### config.mk
export PLATFORM = asap7
export DESIGN_NAME = uart_transmitter
export DESIGN_NICKNAME = d
export VERILOG_FILES = /design/src/rtl/uart_pkg.sv /design/src/rtl/uart_baud_gen.sv /design/src/rtl/uart_transmitter.sv
export SDC_FILE = /design/constraint.sdc
export NUM_CORES = 1
export LEC_CHECK = 0
export BUFFER_PORTS_ARGS = -buffer_cell BUFx2_ASAP7_75t_R
export CAP_MARGIN = 25
export CORE_UTILIZATION = 45
export CORNER = TC
export DETAILED_ROUTE_END_ITERATION = 16
export GPL_TIMING_DRIVEN = 0
export PLACE_DENSITY = 0.7
export SETUP_SLACK_MARGIN = 10.0
export SLEW_MARGIN = 10
export SYNTH_ARGS = -nofsm -noshare
export SYNTH_HDL_FRONTEND = slang
export SYNTH_SLANG_ARGS = --single-unit
### constraint.sdc
# times in ps, capacitances in fF
create_clock -name clk -period 376 [get_ports clk]
set_input_delay 37.6 -clock clk [delete_from_list [all_inputs] [get_ports clk]]
set_output_delay 37.6 -clock clk [all_outputs]
set_load 2 [all_outputs]
### src/rtl/uart_pkg.sv
// Shared UART definitions: FSM states, frame width, bit-period helper.
// Used by the transmitter and the receiver.
package uart_pkg;

  localparam int DATA_BITS = 8;

  typedef enum logic [1:0] {
    IDLE,
    START,
    DATA,
    STOP
  } tx_state_e;

  function automatic int clks_per_bit(
    input int clk_freq,
    input int baud
  );
    return clk_freq / baud;
  endfunction

endpackage

### src/rtl/uart_baud_gen.sv
// Bit-period counter: counts 0..CLKS_PER_BIT-1 and wraps.
// Ports: clk, rst (async low), restart_i (sync zero), bit_tick_o.
module uart_baud_gen #(
  parameter int CLKS_PER_BIT = 4
) (
  input  logic clk,
  input  logic rst,
  input  logic restart_i,
  output logic bit_tick_o
);

  localparam int CW =
    (CLKS_PER_BIT > 1) ? $clog2(CLKS_PER_BIT) : 1;
  localparam logic [CW-1:0] LAST =
    CW'(CLKS_PER_BIT - 1);

  logic [CW-1:0] cnt_q, cnt_d;

  always_comb begin
    cnt_d = cnt_q + CW'(1);
    if (restart_i || cnt_q == LAST)
      cnt_d = '0;
  end

  always_ff @(posedge clk or negedge rst) begin
    if (!rst) cnt_q <= '0;
    else      cnt_q <= cnt_d;
  end

  assign bit_tick_o = (cnt_q == LAST);

endmodule

### src/rtl/uart_transmitter.sv
// Double-buffered 8N1 UART transmitter (THR -> TSR -> tx_data).
// Ports: clk, rst, thr_data/thr_write in; status flags and tx_data out.
module uart_transmitter
  import uart_pkg::*;
#(
  parameter int CLK_FREQ     = 100_000_000,
  parameter int BAUD         = 9600,
  parameter int CLKS_PER_BIT = clks_per_bit(CLK_FREQ, BAUD)
) (
  input  logic       clk,
  input  logic       rst,
  input  logic [7:0] thr_data,
  input  logic       thr_write,
  output logic       thr_empty,
  output logic       tx_busy,
  output logic       tx_done,
  output logic       tx_overrun,
  output logic       tx_data
);

  localparam int IW = $clog2(DATA_BITS);

  tx_state_e         state_q, state_d;
  logic [IW-1:0]     idx_q, idx_d;
  logic [7:0]        thr_q, thr_d;
  logic [7:0]        tsr_q, tsr_d;
  logic              thr_empty_q, thr_empty_d;
  logic              ovr_q, ovr_d;
  logic              done_q, done_d;
  logic              tx_q, tx_d;
  logic              bit_tick;
  logic              wr_ok;
  logic              xfer;

  uart_baud_gen #(
    .CLKS_PER_BIT(CLKS_PER_BIT)
  ) u_baud (
    .clk       (clk),
    .rst       (rst),
    .restart_i (xfer),
    .bit_tick_o(bit_tick)
  );

  // A full THR moves into TSR when idle or exactly at the
  // last stop-bit cycle, so chained frames have no gap.
  assign wr_ok = thr_write && thr_empty_q;
  assign xfer  = !thr_empty_q &&
                 (state_q == IDLE ||
                  (state_q == STOP && bit_tick));

  always_comb begin
    state_d     = state_q;
    idx_d       = idx_q;
    thr_d       = wr_ok ? thr_data : thr_q;
    tsr_d       = xfer ? thr_q : tsr_q;
    thr_empty_d = thr_empty_q;
    ovr_d       = ovr_q | (thr_write && !thr_empty_q);
    done_d      = (state_q == STOP) && bit_tick;

    if (wr_ok) thr_empty_d = 1'b0;
    if (xfer)  thr_empty_d = 1'b1;

    unique case (state_q)
      IDLE: if (xfer) state_d = START;
      START: if (bit_tick) begin
        state_d = DATA;
        idx_d   = '0;
      end
      DATA: if (bit_tick) begin
        if (idx_q == IW'(DATA_BITS - 1))
          state_d = STOP;
        else
          idx_d = idx_q + IW'(1);
      end
      STOP: if (bit_tick)
        state_d = xfer ? START : IDLE;
      default: state_d = IDLE;
    endcase

    // Line level follows the next state so tx_data
    // comes straight from a flop.
    unique case (state_d)
      START:   tx_d = 1'b0;
      DATA:    tx_d = tsr_d[idx_d];
      default: tx_d = 1'b1;
    endcase
  end

  always_ff @(posedge clk or negedge rst) begin
    if (!rst) begin
      state_q     <= IDLE;
      idx_q       <= '0;
      thr_q       <= '0;
      tsr_q       <= '0;
      thr_empty_q <= 1'b1;
      ovr_q       <= 1'b0;
      done_q      <= 1'b0;
      tx_q        <= 1'b1;
    end else begin
      state_q     <= state_d;
      idx_q       <= idx_d;
      thr_q       <= thr_d;
      tsr_q       <= tsr_d;
      thr_empty_q <= thr_empty_d;
      ovr_q       <= ovr_d;
      done_q      <= done_d;
      tx_q        <= tx_d;
    end
  end

  assign thr_empty  = thr_empty_q;
  assign tx_busy    = (state_q != IDLE);
  assign tx_done    = done_q;
  assign tx_overrun = ovr_q;
  assign tx_data    = tx_q;

endmodule
Word-level counts from Yosys, hierarchy flattened
Index checks and enable logic that the tools add are counted.
{"block": "word_totals", "reg_bits": 39, "latch_bits": 0, "ramBits": 0, "romBits": 0, "in_bits": 11, "output_inout_bits": 5, "elab_cells": 48, "mem_count": 0}
{"block": "op_classes", "addsub": 2, "n_mul": 0, "n_div": 0, "order_cmp": 1, "n_eq_ne": 7, "n_shift": 0, "n_mux": 18, "bitwise": 1, "n_reduce_logical": 10}
{"cell": "adder 14 x 1 -> 14 bit, second input constant", "count": 1}
{"cell": "equality test 14 bit, second input constant", "count": 1}
{"cell": "2-to-1 mux 14 bit", "count": 1}
{"cell": "2-to-1 mux 2 bit", "count": 5}
{"cell": "2-to-1 mux 3 bit", "count": 3}
{"cell": "2-to-1 mux 8 bit", "count": 1}
{"cell": "case mux 2 bit (4 select lines)", "count": 1}
{"cell": "equality test 2 bit, second input constant", "count": 3}
{"cell": "case mux 3 bit (2 select lines)", "count": 1}
{"cell": "equality test 2 x 1 -> 1 bit, second input constant", "count": 2}
{"cell": "logical AND 1 bit", "count": 4}
{"cell": "< comparator 3 x 4 -> 1 bit, second input constant", "count": 1}
{"cell": "2-to-1 mux 1 bit", "count": 4}
{"cell": "nonzero test 2 bit", "count": 2}
{"cell": "adder 3 x 1 -> 3 bit, second input constant", "count": 1}
{"cell": "binary-select mux 1 bit (select 3 bit)", "count": 1}
{"cell": "equality test 3 bit, second input constant", "count": 1}
{"cell": "zero test 2 bit", "count": 1}
{"cell": "logical OR 1 bit", "count": 2}
{"cell": "case mux 1 bit (2 select lines)", "count": 1}
{"cell": "zero test 1 bit", "count": 1}
{"cell": "OR 1 bit", "count": 1}

Longest topological paths before layout
Gate-level depths: netlist of the first run.
{"block": "depth", "depth_word": 9, "depth_mapped": 10, "mapped_depth_nobuf": 9}

Cells and area by module
Synthesis of the first run repeated with hierarchy kept, for this count alone.
{"block": "hier_totals", "hier_cells": 203, "hier_area_um2": 30.691}
{"module": "uart_transmitter", "n_inst": 1, "cells_each": 136, "area_per_inst_um2": 20.252}
{"module": "uart_baud_gen", "n_inst": 1, "cells_each": 67, "area_per_inst_um2": 10.439}

Worst setup path after synthesis of the first run
OpenSTA, ideal clock, no wires.
{"block": "synth_path", "path_kind": "register to register", "startpoint": "reg u_baud.cnt_q[0]", "endpoint": "reg u_baud.cnt_q[12]", "arrival_ps": 368.4, "required_time_ps": 357.2, "setup_slack_ps": -11.2, "path_stages_with_launch": 10, "n_path_buf": 1, "path_cell_list": "DFFASRHQNx1 -> OR4x1 -> BUFx6f -> OR3x1 -> OR2x2 -> OR3x1 -> OR2x2 -> OR3x1 -> XOR2x2 -> AND2x2"}
{"block": "synth_between", "elab_chain_len": 6, "elab_cells_between_ends": 7}
{"item": "start, declared", "line": "uart_baud_gen.sv:17", "rtl": "logic [CW-1:0] cnt_q, cnt_d;"}
{"item": "start signal, assigned", "line": "uart_baud_gen.sv:27", "rtl": "else cnt_q <= cnt_d;"}
{"item": "parallel branches: the longest is 5 deep, another holds adder 14 x 1 -> 14 bit"}
{"item": "2-to-1 mux 14 bit (*)", "line": "uart_baud_gen.sv:21", "rtl": "if (restart_i || cnt_q == LAST)"}
{"item": "named net u_baud.cnt_d[12]", "line": "uart_baud_gen.sv:17"}
Mark *: on every way through the listed nets, which the timed path passes.
A chain may end at the register's enable or synchronous reset.

Worst setup path after layout of the first run
{"block": "layout_path", "startpoint": "reg u_baud.cnt_q[2]", "endpoint": "reg tx_q, in the netlist tx_data"}
{"block": "layout_between", "elab_cells_between_ends": 19}
{"item": "equality test 14 bit (*)", "line": "uart_baud_gen.sv:30", "rtl": "assign bit_tick_o = (cnt_q == LAST);"}
{"item": "2-to-1 mux 3 bit, on equally long branches", "line": "uart_transmitter.sv:69, uart_transmitter.sv:65"}
{"item": "case mux 3 bit (2 select lines) (*)", "line": "uart_transmitter.sv:63", "rtl": "unique case (state_q)"}
{"item": "named net idx_d[0]", "line": "uart_transmitter.sv:24", "rtl": "logic [IW-1:0] idx_q, idx_d;"}
{"item": "binary-select mux 1 bit (select 3 bit) (*)", "line": "uart_transmitter.sv:84", "rtl": "DATA: tx_d = tsr_d[idx_d];"}
{"item": "2-to-1 mux 1 bit (implied by the code) (*)", "line": "uart_transmitter.sv:84"}
{"item": "case mux 1 bit (2 select lines) (*)", "line": "uart_transmitter.sv:82", "rtl": "unique case (state_d)"}
{"item": "named net tx_d", "line": "uart_transmitter.sv:30", "rtl": "logic tx_q, tx_d;"}
{"item": "end signal, assigned", "line": "uart_transmitter.sv:107", "rtl": "tx_q <= tx_d;"}
{"item": "end, declared", "line": "uart_transmitter.sv:30"}
Mark *: on every way through the listed nets, which the timed path passes. The rest lies on a longest branch. The select of a mux whose other input is x is not followed.

==> results of run 1 <==
report_power, final:
part | internal, uW | switching, uW
registers | 96.4 | 5.64
clock network | 27.3 | 43.2
logic | 20.1 | 18.3
total | 144 | 67.1
worst max-delay path by stage:
stage / to / slack, ps / depth (start not counted)
final: tx_data$_DFF_PN1_ / -3 / 10
after global routing: tx_data$_DFF_PN1_ / -14 / 10
after CTS: tx_data$_DFF_PN1_ / -7 / 10
after detailed placement: u_baud.cnt_q[12]$_DFF_PN0_ / -20 / 9
after global placement: u_baud.cnt_q[12]$_DFF_PN0_ / -18 / 9
after floorplan: u_baud.cnt_q[12]$_DFF_PN0_ / -4 / 9
stage by stage:
stage               setup TNS [ps]  worst slack, ps  hold slack (ps)  power, uW  cells
floorplan                   -3.977           -3.977            10.93      135.0    258
global placement            -37.81           -17.88            59.59      142.2    335
detailed placement          -45.70           -20.46            60.34      142.5    335
CTS                         -7.379           -7.379            3.211      212.1    359
global route                -13.84           -13.68            2.339      218.6    360
finish                      -2.588           -2.588           0.9769      210.9    360
layout by cell type, fill, tap and decap left out, types with 2 or more instances in the layout:
| cell type | n |
|---|---|
| OAI21x1 | 7 |
| OR4x2 | 2 |
| NOR2x1 | 8 |
| BUFx2 | 30 |
| DFFASRHQNx1 | 39 |
| INVx1 | 24 |
| NAND2x1 | 13 |
| AND3x1 | 16 |
| AO31x2 | 2 |
| AOI211x1 | 4 |
| XOR2x2 | 3 |
| OR2x2 | 6 |
| BUFx3 | 10 |
| AO21x1 | 9 |
| AND2x2 | 17 |
| OA21x2 | 10 |
| OR5x1 | 2 |
| OR3x1 | 10 |
| OA211x2 | 4 |
| AO32x1 | 4 |
| OR4x1 | 8 |
| BUFx6f | 6 |
| AOI21x1 | 5 |
| TIEHIx1 | 39 |
| XNOR2x2 | 2 |
| NOR3x1 | 3 |
| INVx4 | 2 |
per-layer routing:
| layer | GRT usage (%) | vias to the layer above |
|---|---|---|
| M6 | 0 | 0 |
| M3 | 13.41 | 76 |
| M7 | 0 | - |
| M1 | - | 875 |
| M5 | 1.874 | 0 |
| M4 | 1.837 | 10 |
| M2 | 14.13 | 1248 |
area by class of cell:
cell class / instances / share of cell area, %
Multi-Input combinational cell: 145 / 39.41
Sequential cell: 39 / 37.60
Timing Repair Buffer: 32 / 6.452
Tap cell: 62 / 4.598
Tie cell: 39 / 4.338
Buffer: 10 / 2.892
Inverter: 25 / 2.818
Clock buffer: 6 / 1.446
Clock inverter: 2 / 0.4449
flip-flops by register name, summed over array words and instances, names as in the netlist:
register	count
tx_data	1
idx_q	3
tsr_q	8
tx_overrun	1
u_baud.cnt_q	14
thr_q	8
thr_empty	1
state_q	2
tx_done	1
cell families (layout without fill, tap and decap cells):
logic type,Yosys count,in the layout
and+or+nand+nor,90,90
AOI/OAI and AO/OA,50,50
other,1,39
buffers and inverters,35,75
DFF,39,39
xor gates and xnor gates,5,5
worst register-to-register path, stage delays in order (launching register included):
cell and delay [ps]:
DFFASRHQNx1 70, OR4x1 45, BUFx6f 22, OR3x2 37, OR4x1 38, AOI221x1 27
BUFx6f 26, AND3x1 27, OR5x1 23, AND3x1 27, OA21x2 22
timing repair:
action | CTS | global route
endpoints found under the hold margin | 7 | 0
cloned | 1 | 0
pin swaps | 8 | 2
hold buffers | 7 | 0
gates resized for setup | 0 | 1
endpoints found under the setup margin | 3 | 3
setup buffers | 8 | 1
==> results_dict.tcl, run 1 <==
set metrics [dict create \
    status "finished with violations" \
    violations "negative setup slack" \
    setup.worst_path.end_class "flop" \
    row_count 31 \
    wire_per_inst_um 1.525 \
    crit_fanout 5 \
    clockBufferDepth 2 \
    synth_top_area_cell "DFFASRHQNx1" \
    wl_m2_um 221 \
    drive_gt1_share_pct 34.56 \
    worstSetupPathType "reg -> reg" \
    synthToLayoutAreaGrowth_pct 20.72 \
    num_vias 2209 \
    rr_endpoint "tx_data$_DFF_PN1_" \
    ios 16 \
    dp_hpwl_um 383.1 \
    initial_core_util_pct 45.90 \
    crit_slowest_cell "DFFASRHQNx1" \
    r2r_start "u_baud.cnt_q[2]$_DFF_PN0_" \
    synth_top_area_share_pct 45.39 \
    yosys.area_share.simple_pct 26.23 \
    synth_comb_area_leader "simple AND/OR/NAND/NOR gates" \
    cts_sinks 39 \
    cp_data_required_time_ps 415 \
    path_clk_slew_ps 38 \
    ys_seq_area_share_pct 45.39 \
    grt_max_degree 40 \
    drt_iter0_drc 47 \
    arrival_ps 418 \
    io_buffers 15 \
    drcViolationCount 0 \
    syn_avg_cell_area_um2 0.1481 \
    globalplace.congestion 0.5163 \
    r2r_cells 10 \
    wl_m3_um 278 \
    setup_viol 1 \
    fin_crit_sh_pct 100.7 \
    seqCellArea_um2 14.78 \
    synth_cells 220 \
    ys.flop_type "DFFASRHQNx1" \
    nets 308 \
    final_max_slew_viol_count 0 \
    timing.critical_path.buf_inv 2 \
    power_density_mw_per_mm2 5363 \
    ys_top_cells_by_area "DFFASRHQNx1 45%, AND2x2 4.6%, AND3x1 4.3%" \
    grt_pass1_wl_um 933 \
    ir_worst_vdd_uv 1571 \
    path_cells "OR4x1 -> BUFx6f -> OR3x2 -> OR4x1 -> AOI221x1 -> BUFx6f -> AND3x1 -> OR5x1 -> AND3x1 -> OA21x2" \
    die_y_um 10.51 \
    ant_nets 0 \
    grt_pass1_vias 2112 \
    rsz0062_at_grt "yes" \
    route.m4.wl_um 36 \
    final.setup_skew_ps 6.511 \
    grt_overflow_total 0 \
    cpPeakStageDelay_ps 70 \
    min_period_ps 378.6 \
    design_area_um2 39.32 \
    yosys_warnings 1 \
    cts_tree "built" \
    track_usage_pct 6.425 \
    multi_input_comb_area_um2 15.50 \
    ys_types 38 \
    clk_latency_ps 55 \
    cts_root_buf "BUFx2" \
    fin_ws_ps -2.588 \
    critical_path.top_delay_family "simple AND/OR/NAND/NOR gates" \
    drv_cap 0 \
    diodes 0 \
    relSlewSlack_pct 40.36 \
    p_leak_uw 0.03295 \
    synth-compound-area-share_pct 18.89 \
    die_x_um 10.51 \
    utilization_pct 55.41 \
    synthArstFlopShare_pct 100.0 \
    dr.pass1.iters 3 \
    htree_levels 2 \
    synth.ff_latch_count 39 \
    synthMostInstantiatedCell "DFFASRHQNx1" \
    synth-xor-area-share_pct 2.462 \
    crit_start "u_baud.cnt_q[2]$_DFF_PN0_" \
    cts_buffers 5 \
    coreArea_um2 70.96 \
    top_layer "M5" \
    fillers 389 \
    tightestPinTransition_ps 190.9 \
    synthAdderAreaFrac_pct 0 \
    critPathLaunchType "flop" \
    timing.fmax_ghz 2.641 \
    synth_area_um2 32.57 \
    holdCritPathClass "in -> async" \
    reg2reg_slack_ps -3 \
    dieArea_um2 110.4 \
    wl_um 549 \
    viasPerCell 6.136 \
    finalHoldViolCount 0 \
    place_area_um2 37.14 \
    synth_common_cells "39 x DFFASRHQNx1, 24 x INVx1, 17 x AND2x2" \
]
(Power assumes the default switching activity.)
==> run 2, diff against run 1 <==
--- a/config.mk
+++ b/config.mk
@@ -7,6 +7,7 @@
 export LEC_CHECK = 0
 export BUFFER_PORTS_ARGS = -buffer_cell BUFx2_ASAP7_75t_R
 export CAP_MARGIN = 25
+export CORE_ASPECT_RATIO = 1.2
 export CORE_UTILIZATION = 45
 export CORNER = TC
 export DETAILED_ROUTE_END_ITERATION = 16
==> run 2 against run 1 <==
Against the previous run:
- the flow now finishes without violations
- routed wire length increased by 1.5%
- flip-flop and latch count unchanged
- combinational power about the same
- register-to-register slack improved by 4 ps
- clock skew decreased by 1.4 ps
- maximum frequency increased by 0.99%
- worst hold slack improved by 5.4 ps
- core utilization increased by 1.3 points
- non-clock buffer count increased by 8
- critical endpoint is now u_baud.cnt_q[12]$_DFF_PN0_
- largest cell class unchanged
- highest routed layer unchanged
==> results_dict.tcl, run 2 (synthesis gave the netlist of run 1 again) <==
set metrics [dict create \
    min_delay_path_depth 2 \
    mostFrequentLayoutCells "39 x DFFASRHQNx1, 39 x TIEHIx1, 31 x BUFx2" \
    top_register "u_baud.cnt_q" \
    diodes 0 \
    setup.worst_path.end "u_baud.cnt_q[12]$_DFF_PN0_" \
    rsz0062_at_grt "yes" \
    status "completed" \
    num_vias 2265 \
    hold_ws_ps 6.353 \
    path_clk_slew_ps 36 \
    dieArea_um2 110.5 \
    die_x_um 9.766 \
    grt_pass1_vias 2107 \
    globalplace.congestion 0.5529 \
    path_cells "OR4x1 -> BUFx6f -> OR3x1 -> OR2x2 -> OR3x1 -> OR2x2 -> OR3x1 -> XOR2x2 -> AND2x2" \
    wl_m3_um 291 \
    htree_levels 2 \
    initial_core_util_pct 45.95 \
    rr_endpoint "u_baud.cnt_q[12]$_DFF_PN0_" \
    largest_register_ffs 14 \
    final.setup_skew_ps 5.119 \
    timing.critical_path.buf_inv 1 \
    dp_hpwl_um 387.9 \
    fin_crit_sh_pct 99.70 \
    r2r_cells 9 \
    grt_pass1_wl_um 933 \
    relSlewSlack_pct 45.02 \
    wl_m2_um 217 \
    die_y_um 11.32 \
    route.m4.wl_um 29 \
    grt_overflow_total 0 \
    cts_buffers 5 \
    ios 16 \
    timing.fmax_ghz 2.667 \
    drcViolationCount 0 \
    fin_ws_ps 1.111 \
    io_buffers 15 \
    cts_root_buf "BUFx2" \
    clockBufferDepth 2 \
    arrival_ps 412 \
    cts_sinks 39 \
    track_usage_pct 6.487 \
    power_density_mw_per_mm2 5311 \
    fillers 386 \
    grt_max_degree 40 \
    setup_viol 0 \
    tightestPinTransition_ps 175.9 \
    drv_cap 0 \
    viasPerCell 6.056 \
    row_count 34 \
    p_leak_uw 0.03450 \
    dr.pass1.iters 2 \
    clk_latency_ps 54 \
    crit_fanout 7 \
    critPathLaunchType "flop" \
    drive_gt1_share_pct 36.60 \
    top_regs "u_baud.cnt_q x14, thr_q x8, tsr_q x8" \
    finalHoldViolCount 0 \
    dpl_worst_slack_ps -18.66 \
    final_max_slew_viol_count 0 \
    wire_per_inst_um 1.489 \
    min_period_ps 374.9 \
    synthToLayoutAreaGrowth_pct 23.41 \
    worstSetupPathType "reg -> reg" \
    cts_tree "built" \
    cp_data_required_time_ps 413 \
    r2r_start "u_baud.cnt_q[3]$_DFF_PN0_" \
    crit_start "u_baud.cnt_q[3]$_DFF_PN0_" \
    setup_tns_ps 0 \
    cpMostUsedCell "OR3x1" \
    reg2reg_slack_ps 1 \
    setup.worst_path.end_class "flop" \
    crit_cells 9 \
    ant_nets 0 \
    drt_iter0_drc 44 \
    ir_worst_vdd_uv 1440 \
    crit_slowest_cell "DFFASRHQNx1" \
    wl_um 557 \
    critical_path.top_delay_family "simple AND/OR/NAND/NOR gates" \
    holdCritPathClass "in -> reg" \
    cpPeakStageDelay_ps 67 \
    coreArea_um2 70.89 \
    nets 316 \
]
==> run 2: cell count changes in the layout (fill, tap and decap cells not counted), sizes merged <==
cell,delta
BUF,+10
INV,-2
==> run 2: repair_timing <==
action                     in CTS  in global routing
gates cloned                    1                  0
gates resized for setup         2                  0
setup buffers                  12                  5
hold buffers                    7                  0
pin swaps                       8                  4
setup endpoints to repair       3                  3
hold endpoints to repair        7                  0
==> run 2: how the worst min path moves through the flow <==
stage                       start                     to  slack (ps)
2_1_floorplan                 rst  thr_empty$_DFFE_PN1P_          11
3_3_place_gp   tsr_q[2]$_DFF_PN0_     tsr_q[2]$_DFF_PN0_          60
3_5_place_dp   tsr_q[0]$_DFF_PN0_     tsr_q[0]$_DFF_PN0_          61
4_1_cts                 thr_write   tx_overrun$_DFF_PN0_           6
5_1_grt                 thr_write   tx_overrun$_DFF_PN0_           3
6_report                thr_write   tx_overrun$_DFF_PN0_           6
==> run 2: per-stage QoR <==
stage | std cells | power [uW] | utilization, % | area [um^2]
global placement | 341 | 142.2 | 52.63 | 37.31
global route | 374 | 221.6 | 56.71 | 40.20
finish | 374 | 213.5 | 56.71 | 40.20
floorplan | 258 | 135.0 | - | 34.23
CTS | 369 | 214.5 | 56.09 | 39.76
detailed placement | 341 | 142.5 | 52.63 | 37.31
==> run 2: area by class of cell <==
class                   count  area, um^2  area share [%]
flip-flops and latches     39       14.78           36.78
repair buffers             40       3.178           7.907
tie cells                  39       1.706           4.244
inverters                  25       1.108           2.757
multi-input cells         145       15.51           38.59
clock buffers               8      0.7873           1.959
well taps                  68       1.983           4.933
plain buffers              10       1.137           2.829
==> run 2: per-layer routing <==
metal	part of all wire, %	up-vias	track usage, %
M2	39	1264	13.85
M5	3.2	0	2.194
M1	-	891	-
M6	0	0	0
M3	52	92	14.01
M7	0	-	0
M4	5.2	18	1.485
==> run 2: power breakdown <==
group	internal [uW]	total, uW	switching (uW)
Clock	33.9	72.8	38.9
Sequential	96.5	102	5.58
Combinational	20.1	38.6	18.4
Total	150	213	62.9
==> run 2: worst reg2reg max path, delay by kind of cell, from the launching register on <==
kind / cells / stage delay, ps
XOR/XNOR: 1 / 38
flip-flops: 1 / 67
AND/OR/NAND/NOR: 7 / 232
buffers and inverters: 1 / 23
==> run 3, diff against run 2 <==
--- a/config.mk
+++ b/config.mk
@@ -17,4 +17,6 @@
 export SLEW_MARGIN = 10
 export SYNTH_ARGS = -nofsm -noshare
 export SYNTH_HDL_FRONTEND = slang
+export SYNTH_HIERARCHICAL = 1
+export SYNTH_MINIMUM_KEEP_SIZE = 0
 export SYNTH_SLANG_ARGS = --single-unit
==> run 3 against run 2 <==
Against the previous run:
- the flow now finishes with violations (negative setup slack)
- flip-flop and latch count unchanged
- design area decreased by 4.0%
- via count decreased by 9.5%
==> results_dict.tcl, run 3 <==
set metrics [dict create \
    status "finished with violations" \
    violations "negative setup slack" \
    drive_gt1_share_pct 36.93 \
    ios 16 \
    critical_path.top_delay_family "simple AND/OR/NAND/NOR gates" \
    cpPeakStageDelay_ps 72 \
    r2r_start "u_baud/cnt_q[2]$_DFF_PN0_" \
    timing.fmax_ghz 2.458 \
    reg2reg_slack_ps -31 \
    cts_tree "built" \
    wl_um 536 \
    top_register "u_baud/cnt_q" \
    dp_hpwl_um 366 \
    tightestPinTransition_ps 168.6 \
    ys_seq_area_share_pct 48.17 \
    min_delay_path_depth 3 \
    timing.critical_path.buf_inv 3 \
    diodes 0 \
    path_clk_slew_ps 39 \
    synth_cells 203 \
    setup_viol 23 \
    clockBufferDepth 2 \
    nets 297 \
    fin_crit_sh_pct 108.2 \
    die_x_um 9.538 \
    largest_register_ffs 14 \
    min_period_ps 406.9 \
    ys.flop_type "DFFASRHQNx1" \
    arrival_ps 463 \
    syn_avg_cell_area_um2 0.1512 \
    critPathLaunchType "flop" \
    wl_m3_um 307 \
    row_count 33 \
    drt_iter0_drc 63 \
    place_area_um2 35.56 \
    clk_latency_ps 54 \
    cp_data_required_time_ps 432 \
    grt_pass1_vias 2019 \
    wire_per_inst_um 1.518 \
    setup_tns_ps -496.9 \
    relSlewSlack_pct 47.31 \
    synthArstFlopShare_pct 100.0 \
    drv_cap 0 \
    ir_worst_vdd_uv 2588 \
    cts_sinks 39 \
    globalplace.congestion 0.5305 \
    die_y_um 11.05 \
    num_vias 2049 \
    synth_top_area_share_pct 48.17 \
    rsz0062_at_grt "yes" \
    dieArea_um2 105.4 \
    ys_top_cells_by_area "DFFASRHQNx1 48%, AO21x1 4.3%, NOR2x1 4.3%" \
    rr_endpoint "tx_data$_DFF_PN1_" \
    synthToLayoutAreaGrowth_pct 25.75 \
    power_density_mw_per_mm2 10460 \
    htree_levels 2 \
    route.m4.wl_um 22 \
    worstHoldStart "thr_write" \
    top_regs "u_baud/cnt_q x14, thr_q x8, tsr_q x8" \
    p_leak_uw 0.03007 \
    track_usage_pct 6.527 \
    viasPerCell 5.805 \
    final.setup_skew_ps 5.949 \
    drcViolationCount 0 \
    synth_common_cells "39 x DFFASRHQNx1, 23 x INVx1, 15 x AO21x1, 15 x NOR2x1, 12 x NAND2x1" \
    cts_root_buf "BUFx2" \
    grt_pass1_wl_um 896 \
    initial_core_util_pct 45.89 \
    fin_ws_ps -30.88 \
    ys_types 35 \
    worstSetupPathType "reg -> reg" \
    coreArea_um2 66.88 \
    design_area_um2 38.59 \
    io_buffers 15 \
    synth_top_area_cell "DFFASRHQNx1" \
    crit_slowest_cell "DFFASRHQNx1" \
    synth.ff_latch_count 39 \
    holdCritPathClass "in -> reg" \
    hold_ws_ps 4.880 \
    final_max_slew_viol_count 0 \
    setup.worst_path.end_class "flop" \
    yosys_warnings 33 \
    cts_buffers 5 \
    wl_m2_um 196 \
    finalHoldViolCount 0 \
    r2r_cells 11 \
    synthMostInstantiatedCell "DFFASRHQNx1" \
    path_cells "OR4x1 -> OR5x1 -> NOR2x1 -> BUFx6f -> INVx4 -> OR3x2 -> AO21x1 -> BUFx6f -> AO221x1 -> AO33x2 -> OA31x2" \
    mostFrequentLayoutCells "39 x DFFASRHQNx1, 39 x TIEHIx1, 31 x BUFx2" \
    grt_max_degree 40 \
    dr.pass1.iters 3 \
    total_power_uw 403.7 \
    utilization_pct 57.71 \
    synth_area_um2 30.69 \
    whs_endpoint "thr_empty$_DFFE_PN1P_" \
    cpMostUsedCell "BUFx6f" \
    grt_overflow_total 0 \
    ant_nets 0 \
    crit_fanout 5 \
]
-- run 3: metrics by stage --
| stage | cells | worst slack [ps] |
|---|---|---|
| after floorplan | 240 | -47.17 |
| after global placement | 321 | -72.86 |
| final | 353 | -30.88 |
| after detailed placement | 321 | -74.42 |
| after CTS | 348 | -52.99 |
| after global routing | 353 | -44.84 |
-- run 3: worst register-to-register path: stages, from the launching register on --
cell         delay (ps)
DFFASRHQNx1          72
OR4x1                45
OR5x1                47
NOR2x1               17
BUFx6f               22
INVx4                 9
OR3x2                42
AO21x1               32
BUFx6f               23
AO221x1              32
AO33x2               42
OA31x2               26
-- run 3: cell families (layout without fill, tap and decap cells) --
group,Yosys count,in the layout,synth area share [%]
other cells,2,39,0.2850
flops,39,39,48.17
simple gates,69,69,21.19
compound gates,50,50,20.38
xor+xnor,3,3,1.568
buf+inv,40,87,8.409
-- run 3: power breakdown --
part / switching [uW] / leakage [uW] / internal [uW]
combinational: 67.6 / 0.0230 / 90.0
sequential: 26.3 / 0.00623 / 150
clock: 42.6 / 0.000853 / 27.5
total: 137 / 0.0301 / 267
-- run 3: final cells by class --
cell class,count,area (um^2)
Sequential cell,39,14.78
Multi-Input combinational cell,122,13.24
Tap cell,66,1.925
Timing Repair Buffer,40,3.441
Clock inverter,2,0.1750
Inverter,30,1.531
Buffer,9,1.225
Clock buffer,6,0.5686
Tie cell,39,1.706
Fill cell,390,28.29
-- run 3: routing by layer --
layer | share of wire, % | vias to the layer above | GRT usage (%)
M4 | 4.1 | 9 | 1.899
M2 | 37 | 1171 | 13.33
M1 | - | 819 | -
M7 | 0 | - | 0
M6 | 0 | 0 | 0
M3 | 57 | 50 | 14.74
M5 | 1.9 | 0 | 1.521
-- run 3: repair_timing --
item | in CTS | in global routing
hold buffers | 9 | 0
resized for setup | 5 | 5
cloned | 2 | 1
setup buffers | 8 | 5
pin swaps | 8 | 6
endpoints found under the hold margin | 9 | 0
setup endpoints to repair | 25 | 25
-- run 3: worst max-delay path by stage --
stage	slack, ps	endpoint	startpoint	cells past startpoint
3_5_place_dp	-74	tx_data$_DFF_PN1_	u_baud/cnt_q[0]$_DFF_PN0_	12
6_report	-31	tx_data$_DFF_PN1_	u_baud/cnt_q[2]$_DFF_PN0_	11
2_1_floorplan	-47	tx_data$_DFF_PN1_	u_baud/cnt_q[0]$_DFF_PN0_	12
3_3_place_gp	-73	tx_data$_DFF_PN1_	u_baud/cnt_q[0]$_DFF_PN0_	12
4_1_cts	-53	tx_data$_DFF_PN1_	u_baud/cnt_q[2]$_DFF_PN0_	12
5_1_grt	-45	u_baud/cnt_q[12]$_DFF_PN0_	u_baud/cnt_q[2]$_DFF_PN0_	13
